==> config.mk <==
export PLATFORM = asap7
export DESIGN_NAME = multicycle_ctrl
export DESIGN_NICKNAME = d
export VERILOG_FILES = /design/src/rtl/multicycle_ctrl.sv
export SDC_FILE = /design/constraint.sdc
export NUM_CORES = 1
export LEC_CHECK = 0
export BUFFER_PORTS_ARGS = -buffer_cell BUFx2_ASAP7_75t_R
export CAP_MARGIN = 20
export CELL_PAD_IN_SITES_DETAIL_PLACEMENT = 2
export CELL_PAD_IN_SITES_GLOBAL_PLACEMENT = 2
export CORE_ASPECT_RATIO = 1.25
export CORE_MARGIN = 1
export CORE_UTILIZATION = 38
export CORNER = TC
export DETAILED_ROUTE_END_ITERATION = 7
export PLACE_DENSITY = 0.91
export SYNTH_ARGS = -nofsm -noshare
export SYNTH_HDL_FRONTEND = slang
export SYNTH_SLANG_ARGS = --single-unit
==> constraint.sdc <==
# times in ps, capacitances in fF
create_clock -name clk -period 615 [get_ports clk]
set_clock_uncertainty 5 [all_clocks]
set_input_delay 123 -clock clk [delete_from_list [all_inputs] [get_ports clk]]
set_output_delay 123 -clock clk [all_outputs]
set_load 2 [all_outputs]
==> src/rtl/multicycle_ctrl.sv <==
// Main control FSM for the multicycle datapath: sequences fetch/decode/execute,
// drives every datapath select/enable, counts retired instructions, flags bad opcodes.
module multicycle_ctrl #(
    parameter int CNT_W = 32
) (
    input  logic             clk,
    input  logic             rst,
    input  logic [5:0]       opcode,
    input  logic             zero,
    input  logic             mem_ready,
    output logic             PCWrite,
    output logic             PCWriteCond,
    output logic             IorD,
    output logic             MemRead,
    output logic             MemWrite,
    output logic             IRWrite,
    output logic             MemtoReg,
    output logic             RegDst,
    output logic             RegWrite,
    output logic             ALUIn1Sel,
    output logic [1:0]       ALUIn2Sel,
    output logic [1:0]       ALUOp,
    output logic [1:0]       PCSrc,
    output logic [3:0]       state,
    output logic [CNT_W-1:0] instr_count,
    output logic             illegal
);
    localparam logic [5:0] OP_R    = 6'b000000;
    localparam logic [5:0] OP_LW   = 6'b100011;
    localparam logic [5:0] OP_SW   = 6'b101011;
    localparam logic [5:0] OP_BEQ  = 6'b000100;
    localparam logic [5:0] OP_J    = 6'b000010;
    localparam logic [5:0] OP_ADDI = 6'b001000;

    typedef enum logic [3:0] {
        FETCH    = 4'd0,
        DECODE   = 4'd1,
        MEM_ADDR = 4'd2,
        MEM_RD   = 4'd3,
        MEM_WB   = 4'd4,
        MEM_WR   = 4'd5,
        R_EX     = 4'd6,
        R_WB     = 4'd7,
        BEQ      = 4'd8,
        JMP      = 4'd9,
        I_EX     = 4'd10,
        I_WB     = 4'd11
    } state_t;

    // fetch marks the state whose IRWrite/PCWrite are qualified by mem_ready
    typedef struct packed {
        logic       fetch;
        logic       pcw;
        logic       pcwc;
        logic       iord;
        logic       mrd;
        logic       mwr;
        logic       m2r;
        logic       rdst;
        logic       rw;
        logic       in1;
        logic [1:0] in2;
        logic [1:0] aluop;
        logic [1:0] pcsrc;
    } ctl_t;

    function automatic ctl_t dec(input state_t s);
        ctl_t c;
        c = '0;
        case (s)
            FETCH:    begin c.fetch = 1'b1; c.mrd = 1'b1; c.in2 = 2'b01; end
            DECODE:   c.in2 = 2'b10;
            MEM_ADDR: begin c.in1 = 1'b1; c.in2 = 2'b10; end
            MEM_RD:   begin c.mrd = 1'b1; c.iord = 1'b1; end
            MEM_WB:   begin c.rw = 1'b1; c.m2r = 1'b1; end
            MEM_WR:   begin c.mwr = 1'b1; c.iord = 1'b1; end
            R_EX:     begin c.in1 = 1'b1; c.aluop = 2'b10; end
            R_WB:     begin c.rw = 1'b1; c.rdst = 1'b1; end
            BEQ:      begin c.in1 = 1'b1; c.aluop = 2'b01; c.pcwc = 1'b1; c.pcsrc = 2'b01; end
            JMP:      begin c.pcw = 1'b1; c.pcsrc = 2'b10; end
            I_EX:     begin c.in1 = 1'b1; c.in2 = 2'b10; end
            I_WB:     c.rw = 1'b1;
            default:  c = '0;
        endcase
        return c;
    endfunction

    state_t cur, nxt;
    ctl_t   ctl;
    logic   retire, bad_op;

    // zero only qualifies PCWriteCond inside the datapath
    logic unused_zero;
    assign unused_zero = zero;

    always_comb begin
        nxt    = cur;
        retire = 1'b0;
        bad_op = 1'b0;
        case (cur)
            FETCH:    if (mem_ready) nxt = DECODE;
            DECODE: begin
                case (opcode)
                    OP_R:          nxt = R_EX;
                    OP_LW, OP_SW:  nxt = MEM_ADDR;
                    OP_BEQ:        nxt = BEQ;
                    OP_J:          nxt = JMP;
                    OP_ADDI:       nxt = I_EX;
                    default: begin nxt = FETCH; bad_op = 1'b1; end
                endcase
            end
            MEM_ADDR: nxt = (opcode == OP_LW) ? MEM_RD : MEM_WR;
            MEM_RD:   if (mem_ready) nxt = MEM_WB;
            MEM_WR:   if (mem_ready) begin nxt = FETCH; retire = 1'b1; end
            R_EX:     nxt = R_WB;
            I_EX:     nxt = I_WB;
            MEM_WB, R_WB, I_WB, BEQ, JMP: begin nxt = FETCH; retire = 1'b1; end
            default:  nxt = FETCH;
        endcase
    end

    // Outputs are registered from the next state so they line up with cur.
    always_ff @(posedge clk) begin
        if (rst) begin
            cur         <= FETCH;
            ctl         <= dec(FETCH);
            instr_count <= '0;
            illegal     <= 1'b0;
        end else begin
            cur     <= nxt;
            ctl     <= dec(nxt);
            illegal <= bad_op;
            if (retire) instr_count <= instr_count + CNT_W'(1);
        end
    end

    assign state       = cur;
    assign PCWrite     = ctl.pcw | (ctl.fetch & mem_ready);
    assign IRWrite     = ctl.fetch & mem_ready;
    assign PCWriteCond = ctl.pcwc;
    assign IorD        = ctl.iord;
    assign MemRead     = ctl.mrd;
    assign MemWrite    = ctl.mwr;
    assign MemtoReg    = ctl.m2r;
    assign RegDst      = ctl.rdst;
    assign RegWrite    = ctl.rw;
    assign ALUIn1Sel   = ctl.in1;
    assign ALUIn2Sel   = ctl.in2;
    assign ALUOp       = ctl.aluop;
    assign PCSrc       = ctl.pcsrc;
endmodule

==> metrics.md, run 1 <==
| Metric | Value |
|---|---|
| Net count, final | `409` |
| Status | `finished, final reports clean` |
| First-pass GRT wire length | `1620 um` |
| WS Path Type | `register to primary output` |
| Fin area | `49.8 um2` |
| Port Buffer Count | `61` |
| Cell Rows | `44` |
| Setup TNS | `0 ps` |
| Post-CTS Setup Repair Bufs | `0` |
| Mapped Avg Cell Area | `0.122 um2` |
| Sequential cell area | `15.2 um2` |
| VDD IR max | `1570 uV` |
| RSZ-0062 raised after global routing | `false` |
| Die X-Extent | `11.6 um` |
| FF+latch count, synth | `52` |
| WP data arrival | `288 ps` |
| Io pins | `63` |
| Synth Warn # | `1` |
| Initial core utilization | `0.385` |
| CTS resizes | `0` |
| Die ar. | `162 um2` |
| Leak | `45.0 nW` |
| CTS clk-pin slew, worst paths | `29 ps` |
| Worst path buffer plus inverter count | `2` |
| Multi-input gate area | `23.5 um2` |
| CP Cell Sequence | `INVx1, BUFx2` |
| Area after DPL | `48.5 um2` |
| Mapped Area | `43.5 um2` |
| Slowest cell on crit path | `DFFHQNx1` |
| Gpl congestion | `0.532` |
| Final hold vios | `0` |
| Headroom to the max-slew limit | `0.493` |
| Post-DP HPWL | `768 um` |
| Die H | `14.0 um` |
| Sw frac | `0.229` |
| Critical path depth in cells | `2` |
| Total GRT Usage | `0.0762` |
| Core box area | `113 um2` |
| Root Buffer Master | `BUFx4` |
| Clock power frac | `0.390` |
| Sw power | `0.0000426 W` |
| End point of the critical path | `instr_count[4]` |
| DR WL/cell | `2.04 um` |
| ANT nets after route | `0` |
| CP startpoint kind | `register` |
| Part of the cycle the worst path needs | `0.676` |
| CTS Buf Count | `5` |
| Seq/Total Area, Yosys | `0.349` |
| Crit Path Max Fanout | `15` |
| CP top delay family | `buffers and inverters` |
| Vias in the first global route | `3,379` |
| WL final | `995 um` |
| Worst Reg-to-Reg Cells | `5` |
| DRT Pass-1 Iters | `3` |
| Skew-Pair Late Insertion Delay | `60 ps` |
| Primary FF master, synth | `DFFHQNx1` |
| RR Startpoint | `state[1]` |
| FILL cells | `739` |
| Grt ovf | `0` |
| Cells after synthesis | `356` |
| Largest net degree at the start of global routing | `21` |
| Max-Cap Viols | `0` |
| CTS sink cnt | `52` |
| Req. time, crit path | `487 ps` |
| Fmax | `2.40 GHz` |
| Via density | `6.74` |
| Power Density | `3750 mW/mm2` |
| Area growth syn-to-layout | `14.4%` |
| Critical path's largest stage delay | `99 ps` |
| Ratio of cells with drive above 1 in the final layout | `0.338` |
| 1st-iter DRT viols | `68` |
| Sequential share of power | `0.542` |
| Slew @ Worst Pin | `162 ps` |
| RR Endpoint | `instr_count[20]` |
| Core occupancy in the finished layout | `0.441` |
| Count of different cell masters after synthesis | `32` |
| Htree depth | `2` |
| Slew Limit Fails | `0` |
| Combinational share of power | `0.068` |
| # diodes | `0` |
| HP Class | `register to register` |
| Via count | `3,290` |
| Hold_ws | `69.8 ps` |
| Synth async-reset ratio | `0` |
| Max clock buf depth | `2` |
| Drc violations | `0` |
| Internal power | `0.000144 W` |
| CP Capture Type | `primary output` |
| Worst slack, placed | `199 ps` |
| R2R Setup Slk | `247 ps` |
| Setup crit start | `instr_count[4]` |
| CTS tree | `done` |
| CTS Hold Bufs | `0` |
| Final WS setup | `199 ps` |
| Setup Viol. Count Final | `0` |
| Syn_nets | `366` |
| Min Tclk post-route | `416 ps` |
[kinds of logic (layout without fill, tap and decap cells)]
family          after synthesis  count (layout)  synth area share
compound gates               68              68             0.202
xor+xnor                      4               4            0.0147
buf+inv                      88             132             0.112
flops                        52              52             0.349
simple gates                144             144             0.323
[worst min-delay path, stage by stage (launching register included)]
cell	delay, ps
DFFHQNx1	57
INVx1	15
OAI21x1	10
AOI21x1	9
[registers in the layout, indices dropped and copies added (netlist names)]
| signal | count |
|---|---|
| ALUOp | 2 |
| RegDst | 1 |
| RegWrite | 1 |
| PCWriteCond | 1 |
| MemRead | 1 |
| IorD | 1 |
| state | 4 |
| MemWrite | 1 |
| MemtoReg | 1 |
| instr_count | 32 |
| ALUIn2Sel | 1 |
| ctl | 2 |
| PCSrc | 2 |
| illegal | 1 |
| ALUIn1Sel | 1 |
[Yosys cell counts (all sizes together), types with 3 or more instances]
library cell  instances  area, um2
XNOR2                 3      0.481
INV                  61       2.71
NAND2                 8      0.700
AO31                  5       1.17
AOI21                10       1.17
OA31                  8       1.75
AO21                 16       1.43
OR5                   5      0.583
OR3                  18       1.57
OR4                  13       1.33
AND5                 16       1.87
AND2                 13       1.14
NOR3                  5      0.802
BUF                  27       2.16
OA21                 19       1.94
OR2                   7      0.612
DFFHQN               52       15.2
AND4                 10       1.02
NOR2                 22       1.92
AND3                 25       2.19
OAI21                 3      0.350
[how the worst min path moves through the flow]
stage | startpoint | end | slack, ps | cells after the start
after floorplan | instr_count[3] | instr_count[3] | 65 | 2
after CTS | instr_count[17] | instr_count[17] | 71 | 3
after global placement | instr_count[17] | instr_count[17] | 69 | 3
after detailed placement | instr_count[17] | instr_count[17] | 71 | 3
final | instr_count[17] | instr_count[17] | 70 | 3
after global routing | instr_count[3] | instr_count[3] | 74 | 2
[layout make-up]
| class | instances | area share |
|---|---|---|
| clock buffer | 7 | 0.0231 |
| inverter | 61 | 0.0545 |
| tap | 88 | 0.0516 |
| timing repair buffer | 63 | 0.0929 |
| multi-input combinational | 216 | 0.472 |
| sequential | 52 | 0.305 |
| clock inverter | 1 | 0.00146 |
[power groups by stage]
stage	clock, W	sequential [W]	combinational [W]
6_report	0.0000727	0.000101	0.0000127
5_1_grt	0.0000764	0.000101	0.0000134
4_1_cts	0.0000740	0.000101	0.0000129
3_5_place_dp	0	0.000105	0.0000128
3_3_place_gp	0	0.000105	0.0000126
2_1_floorplan	0	0.000105	0.0000105
[layout by cell type (no fill, tap or decap), types with 2 or more instances in the layout]
| cell | instances |
|---|---|
| AND2x2 | 13 |
| AND3x1 | 25 |
| AND4x1 | 10 |
| AND5x1 | 16 |
| AO21x1 | 14 |
| AO21x2 | 2 |
| AO31x2 | 5 |
| AOI211x1 | 2 |
| AOI21x1 | 10 |
| BUFx2 | 61 |
| BUFx3 | 2 |
| BUFx4 | 5 |
| DFFHQNx1 | 52 |
| INVx1 | 58 |
| INVx2 | 3 |
| NAND2x1 | 8 |
| NAND3x1 | 2 |
| NOR2x1 | 22 |
| NOR3x1 | 5 |
| OA211x2 | 2 |
| OA21x2 | 19 |
| OA31x2 | 8 |
| OAI21x1 | 3 |
| OR2x2 | 7 |
| OR3x1 | 18 |
| OR4x1 | 13 |
| OR5x1 | 5 |
| XNOR2x2 | 3 |
[metal layers]
layer	wire, um	global-route usage
M3	557	0.179
M2	361	0.146
M7	0	0
M6	0	0
M4	46	0.0190
M5	28	0.0199
[through the flow]
step                      total power [W]  cells
final                            0.000186    488
after global routing             0.000191    488
after CTS                        0.000188    488
after detailed placement         0.000118    480
after global placement           0.000118    480
after floorplan                  0.000115    356
No activity file was read; power rests on OpenSTA's default activity.
==> run 2: changes to the inputs <==
Settings changed: CORE_UTILIZATION 38 to 32, PLACE_DENSITY 0.91 to 0.83.
Clock period 615 ps to 375 ps, I/O delays scaled along.
==> run 2 against run 1 <==
Routed wire length up 2.7%. Core utilization shrank 5.7 points. Clock power increased by 30%.
==> metrics.md, run 2 (synthesis gave the netlist of run 1 again) <==
| Metric | Value |
|---|---|
| Status | `finished, final reports clean (unchanged)` |
| CP startpoint kind | `register (unchanged)` |
| WP data arrival | `375 ps (was 288 ps)` |
| CTS clk-pin slew, worst paths | `30 ps (was 29 ps)` |
| Core box area | `132 um2 (was 113 um2)` |
| Biggest register | `instr_count (unchanged)` |
| WS Path Type | `register to register (was register to primary output)` |
| Fmax | `3.11 GHz` |
| Final hold vios | `0 (unchanged)` |
| Critical path depth in cells | `5 (was 2)` |
| M3 Usage GRT | `0.148 (was 0.179)` |
| Part of the cycle the worst path needs | `0.857` |
| Most common cell on crit path | `AO21x1` |
| Setup TNS | `0 ps (unchanged)` |
| Drc violations | `0 (unchanged)` |
| ANT nets after route | `0 (unchanged)` |
| Setup Viol. Count Final | `0 (unchanged)` |
| Port Buffer Count | `61 (unchanged)` |
| Die X-Extent | `12.4 um (was 11.6 um)` |
| FILL cells | `839 (was 739)` |
| Via count | `3,367 (was 3,290)` |
| Ratio of cells with drive above 1 in the final layout | `0.355 (was 0.338)` |
| CP Cell Sequence | `AND2x2, AO21x1, OR4x1, OR5x1, AO21x1 (was INVx1, BUFx2)` |
| Grt ovf | `0 (unchanged)` |
| Min Tclk post-route | `321 ps` |
| Most frequent cells in the layout | `BUFx2, INVx1, DFFHQNx1 (unchanged)` |
| Root Buffer Master | `BUFx4 (unchanged)` |
| # diodes | `0 (unchanged)` |
| 1st-iter DRT viols | `95 (was 68)` |
| Io pins | `63 (unchanged)` |
| Core occupancy in the finished layout | `0.384 (was 0.441)` |
| Slowest cell on crit path | `DFFHQNx1 (unchanged)` |
| Crit Path Max Fanout | `13 (was 15)` |
| Largest net degree at the start of global routing | `29 (was 21)` |
| CP top delay family | `simple AND/OR/NAND/NOR gates (was buffers and inverters)` |
| Critical path's largest stage delay | `84 ps (was 99 ps)` |
| Die ar. | `187 um2 (was 162 um2)` |
| Total GRT Usage | `0.0673 (was 0.0762)` |
| Power consumption | `0.000282 W (was 0.000186 W)` |
| Headroom to the max-slew limit | `0.644 (was 0.493)` |
| CTS resizes | `0 (unchanged)` |
| VDD IR max | `1880 uV (was 1570 uV)` |
| Multi-input gate area | `23.5 um2 (unchanged)` |
| Via density | `6.67 (was 6.74)` |
| Max reg flops | `32 (unchanged)` |
| CTS Hold Bufs | `0 (unchanged)` |
| Max clock buf depth | `2 (unchanged)` |
| HP Class | `input pin to register (was register to register)` |
| Slew Limit Fails | `0 (unchanged)` |
| Cell Rows | `47 (was 44)` |
| Slew @ Worst Pin | `114 ps (was 162 ps)` |
| Power Density | `5570 mW/mm2 (was 3750 mW/mm2)` |
| Vias in the first global route | `3,370 (was 3,379)` |
| Gpl congestion | `0.520 (was 0.532)` |
| Initial core utilization | `0.331 (was 0.385)` |
| Worst path buffer plus inverter count | `0 (was 2)` |
| CP Capture Type | `register (was primary output)` |
| Area growth syn-to-layout | `16.2% (was 14.4%)` |
| CTS tree | `done (unchanged)` |
| Post-DP HPWL | `778 um (was 768 um)` |
| Depth of the worst hold-timing path | `4 (was 3)` |
| Worst slack, placed | `40.3 ps (was 199 ps)` |
| Skew-Pair Late Insertion Delay | `61 ps (was 60 ps)` |
| Die H | `15.0 um (was 14.0 um)` |
| Commonest non-fill, non-tap cell in the layout | `BUFx2 (unchanged)` |
| CTS sink cnt | `52 (unchanged)` |
| Post-CTS Setup Repair Bufs | `0 (unchanged)` |
| Max-Cap Viols | `0 (unchanged)` |
| First-pass GRT wire length | `1630 um (was 1620 um)` |
| R2R Setup Slk | `54 ps (was 247 ps)` |
| GRT M2 Usage | `0.134 (was 0.146)` |
| DR WL/cell | `2.02 um (was 2.04 um)` |
| Htree depth | `2 (unchanged)` |
| Leak | `46.4 nW (was 45.0 nW)` |
| RSZ-0062 raised after global routing | `false (unchanged)` |
| CTS Buf Count | `5 (unchanged)` |
| Req. time, crit path | `429 ps (was 487 ps)` |
| DRT Pass-1 Iters | `4 (was 3)` |
| Busiest grt layer | `M3 (unchanged)` |
| M4 Use GR | `0.0204 (was 0.0190)` |
| Worst Reg-to-Reg Cells | `5 (unchanged)` |
| Final WS setup | `53.6 ps (was 199 ps)` |
| WL final | `1020 um (was 995 um)` |
| Net count, final | `420 (was 409)` |
| Sequential cell area | `15.2 um2 (unchanged)` |
run 2: changes by cell type in the layout (fill, tap and decap cells not counted):
cell,delta
BUFx2,+1
BUFx24,-1
BUFx3,+11
run 2: final timing paths:
kind / endpoint / from
setup reg to reg: instr_count[12] / state[2]
setup / recovery: instr_count[12] / state[2]
hold / removal: illegal / opcode[4]
hold reg to reg: instr_count[3] / instr_count[3]
run 2: per-stage QoR:
stage / cell area [um2] / hold slack [ps] / std cells
after floorplan: 43.5 / 64.8 / 356
after global placement: 49.7 / 68.4 / 497
after global routing: 50.5 / 51.3 / 505
final: 50.5 / 51.8 / 505
after detailed placement: 49.7 / 70.3 / 497
after CTS: 50.5 / 50.9 / 505
run 2: final cells by class:
cell class,instances,share of cell area
multi-input combinational,216,0.465
clock buffer,7,0.0156
sequential,52,0.300
clock inverter,1,0.00144
tap,94,0.0542
timing repair buffer,74,0.111
inverter,61,0.0537
run 2: metal layers:
layer / up-vias / share of wire / routed length [um]
M1: 1335 / - / -
M2: 1875 / 0.36 / 366
M3: 113 / 0.54 / 553
M4: 44 / 0.063 / 64
M5: 0 / 0.036 / 37
M6: 0 / 0 / 0
M7: - / 0 / 0
run 2: power breakdown:
| part | total [W] | switching [W] | leakage [nW] | internal (W) |
|---|---|---|---|---|
| sequential | 0.000165 | 0.000000884 | 11.4 | 0.000164 |
| combinational | 0.0000220 | 0.0000131 | 34.0 | 0.00000887 |
| clock | 0.0000946 | 0.0000553 | 1.05 | 0.0000393 |
| total | 0.000282 | 0.0000693 | 46.4 | 0.000212 |
run 2: worst min-delay path, cell delays in order:
cell	delay, ps
BUFx2	19
NOR2x1	13
AOI21x1	10
AND3x1	17
==> run 3: changes to the inputs <==
Settings changed: BUFFER_PORTS_ARGS -buffer_cell BUFx2_ASAP7_75t_R to -buffer_cell BUFx3_ASAP7_75t_R, CORE_UTILIZATION 32 to 38, PLACE_DENSITY 0.83 to 0.91.
Clock period 375 ps to 390 ps, I/O delays scaled along.
==> run 3 against run 2 <==
First-iteration DRC count fell by 35%. Worst hold slack worse by 2.3 ps. Final area increased by 2.1%. Largest power group unchanged.
==> metrics.md, run 3 (synthesis gave the netlist of run 1 again) <==
| Metric | Value |
|---|---|
| Status | `finished, final reports clean (unchanged)` |
| Via count | `3,311 (was 3,367)` |
| Setup Viol. Count Final | `0 (unchanged)` |
| Max clock buf depth | `2 (unchanged)` |
| Leak | `50.3 nW (was 46.4 nW)` |
| CP Capture Type | `primary output (was register)` |
| Combinational share of power | `0.072 (was 0.078)` |
| HP Class | `input pin to register (unchanged)` |
| CTS resizes | `0 (unchanged)` |
| Beginning of the worst hold path | `opcode[4] (unchanged)` |
| Ratio of cells with drive above 1 in the final layout | `0.350 (was 0.355)` |
| WHS Endpoint | `illegal (unchanged)` |
| WL final | `1020 um (about the same)` |
| ANT nets after route | `0 (unchanged)` |
| Die X-Extent | `11.6 um (was 12.4 um)` |
| Critical path's largest stage delay | `64 ps (was 84 ps)` |
| Setup TNS | `0 ps (unchanged)` |
| WS Path Type | `register to primary output (was register to register)` |
| Die ar. | `162 um2 (was 187 um2)` |
| Net count, final | `417 (was 420)` |
| RR Startpoint | `instr_count[9] (was state[2])` |
| CP Cell Sequence | `BUFx3, INVx1, BUFx3 (was AND2x2, AO21x1, OR4x1, OR5x1, AO21x1)` |
| Commonest non-fill, non-tap cell in the layout | `BUFx3 (was BUFx2)` |
| Slew Limit Fails | `0 (unchanged)` |
| Max-Cap Viols | `0 (unchanged)` |
| RR Endpoint | `instr_count[30] (was instr_count[12])` |
| Post-DP HPWL | `787 um (was 778 um)` |
| DRT Pass-1 Iters | `2 (was 4)` |
| Skew-Pair Late Insertion Delay | `61 ps (about the same)` |
| Most frequent cells in the layout | `BUFx3, INVx1, DFFHQNx1 (was BUFx2, INVx1, DFFHQNx1)` |
| Root Buffer Master | `BUFx4 (unchanged)` |
| Biggest register | `instr_count (unchanged)` |
| Sw power | `0.0000696 W (was 0.0000693 W)` |
| CTS Hold Bufs | `0 (unchanged)` |
| Slowest cell on crit path | `INVx1 (was DFFHQNx1)` |
| CTS tree | `done (unchanged)` |
| Io pins | `63 (unchanged)` |
| Crit Path Max Fanout | `15 (was 13)` |
| DR WL/cell | `2.06 um (was 2.02 um)` |
| CP startpoint kind | `register (unchanged)` |
| First-pass GRT wire length | `1650 um (was 1630 um)` |
| Depth of the worst hold-timing path | `4 (unchanged)` |
| R2R Setup Slk | `62 ps (was 54 ps)` |
| Drc violations | `0 (unchanged)` |
| Final hold vios | `0 (unchanged)` |
| Htree depth | `2 (unchanged)` |
| Core box area | `113 um2 (was 132 um2)` |
| Internal power | `0.000244 W (was 0.000212 W)` |
| Worst Reg-to-Reg Cells | `5 (unchanged)` |
| Cell Rows | `44 (was 47)` |
| Core occupancy in the finished layout | `0.457 (was 0.384)` |
| Sw frac | `0.222 (was 0.246)` |
| Headroom to the max-slew limit | `0.551 (was 0.644)` |
| WP data arrival | `259 ps (was 375 ps)` |
| Area growth syn-to-layout | `18.6% (was 16.2%)` |
| # diodes | `0 (unchanged)` |
| Min Tclk post-route | `342 ps` |
| Gpl congestion | `0.533 (was 0.520)` |
| Req. time, crit path | `307 ps (was 429 ps)` |
| Sequential share of power | `0.507 (was 0.586)` |
| Vias in the first global route | `3,303 (was 3,370)` |
| Slew @ Worst Pin | `144 ps (was 114 ps)` |
| RSZ-0062 raised after global routing | `false (unchanged)` |
| Port Buffer Count | `61 (unchanged)` |
| Grt ovf | `0 (unchanged)` |
| Initial core utilization | `0.385 (was 0.331)` |
| Clock power frac | `0.421 (was 0.336)` |
| Max reg flops | `32 (unchanged)` |
| Via density | `6.68 (was 6.67)` |
| Largest net degree at the start of global routing | `19 (was 29)` |
| 1st-iter DRT viols | `62 (was 95)` |
| VDD IR max | `1940 uV (was 1880 uV)` |
| CTS Buf Count | `5 (unchanged)` |
| CTS clk-pin slew, worst paths | `32 ps (was 30 ps)` |
| CTS sink cnt | `52 (unchanged)` |
| Die H | `14.0 um (was 15.0 um)` |
| Part of the cycle the worst path needs | `0.877` |
| Most common cell on crit path | `BUFx3 (was AO21x1)` |
| Power Density | `6070 mW/mm2 (was 5570 mW/mm2)` |
| Post-CTS Setup Repair Bufs | `0 (unchanged)` |
| Fmax | `2.92 GHz` |
| Total GRT Usage | `0.0783 (was 0.0673)` |
==> run 3: worst max-delay path by stage <==
stage | cells past startpoint | end | startpoint
finish | 3 | instr_count[4] | instr_count[4]
global route | 3 | instr_count[4] | instr_count[4]
CTS | 3 | instr_count[4] | instr_count[4]
detailed placement | 6 | instr_count[22] | mem_ready
global placement | 7 | instr_count[11] | mem_ready
floorplan | 7 | instr_count[13] | mem_ready
==> run 3: final cells by class <==
type | instances | area, um2
Fill cell | 729 | 61.3
Multi-Input combinational cell | 216 | 23.5
Sequential cell | 52 | 15.2
Timing Repair Buffer | 71 | 6.21
Inverter | 61 | 2.71
Tap cell | 88 | 2.57
Clock buffer | 7 | 1.39
Clock inverter | 1 | 0.102
==> run 3: metrics by stage <==
step / instance area, um2 / power [W] / worst slack, ps / cells / hold WS (ps)
2_1_floorplan: 43.5 / 0.000182 / 69.9 / 356 / 64.8
3_3_place_gp: 50.1 / 0.000188 / 58.3 / 488 / 70.7
3_5_place_dp: 50.1 / 0.000189 / 54.6 / 488 / 71.1
4_1_cts: 51.6 / 0.000315 / 47.6 / 496 / 49.0
5_1_grt: 51.6 / 0.000320 / 36.6 / 496 / 48.8
6_report: 51.6 / 0.000313 / 47.9 / 496 / 49.6
==> run 3: power by group through the flow <==
stage	combinational (W)	sequential [W]	clock, W
floorplan	0.0000165	0.000165	0
detailed placement	0.0000227	0.000166	0
CTS	0.0000228	0.000159	0.000134
global placement	0.0000223	0.000166	0
global route	0.0000237	0.000159	0.000138
finish	0.0000226	0.000159	0.000132
==> run 3: per-layer routing <==
metal,GRT usage,routed length [um],vias up
M7,0,0,-
M5,0.0209,29,0
M1,-,-,1329
M6,0,0,0
M3,0.178,562,149
M4,0.0200,55,41
M2,0.157,372,1792
==> run 3: critical path: cells and delay by family (launching register included) <==
family,cells,cell delay (ps)
DFF,1,58
buffers and inverters,3,136
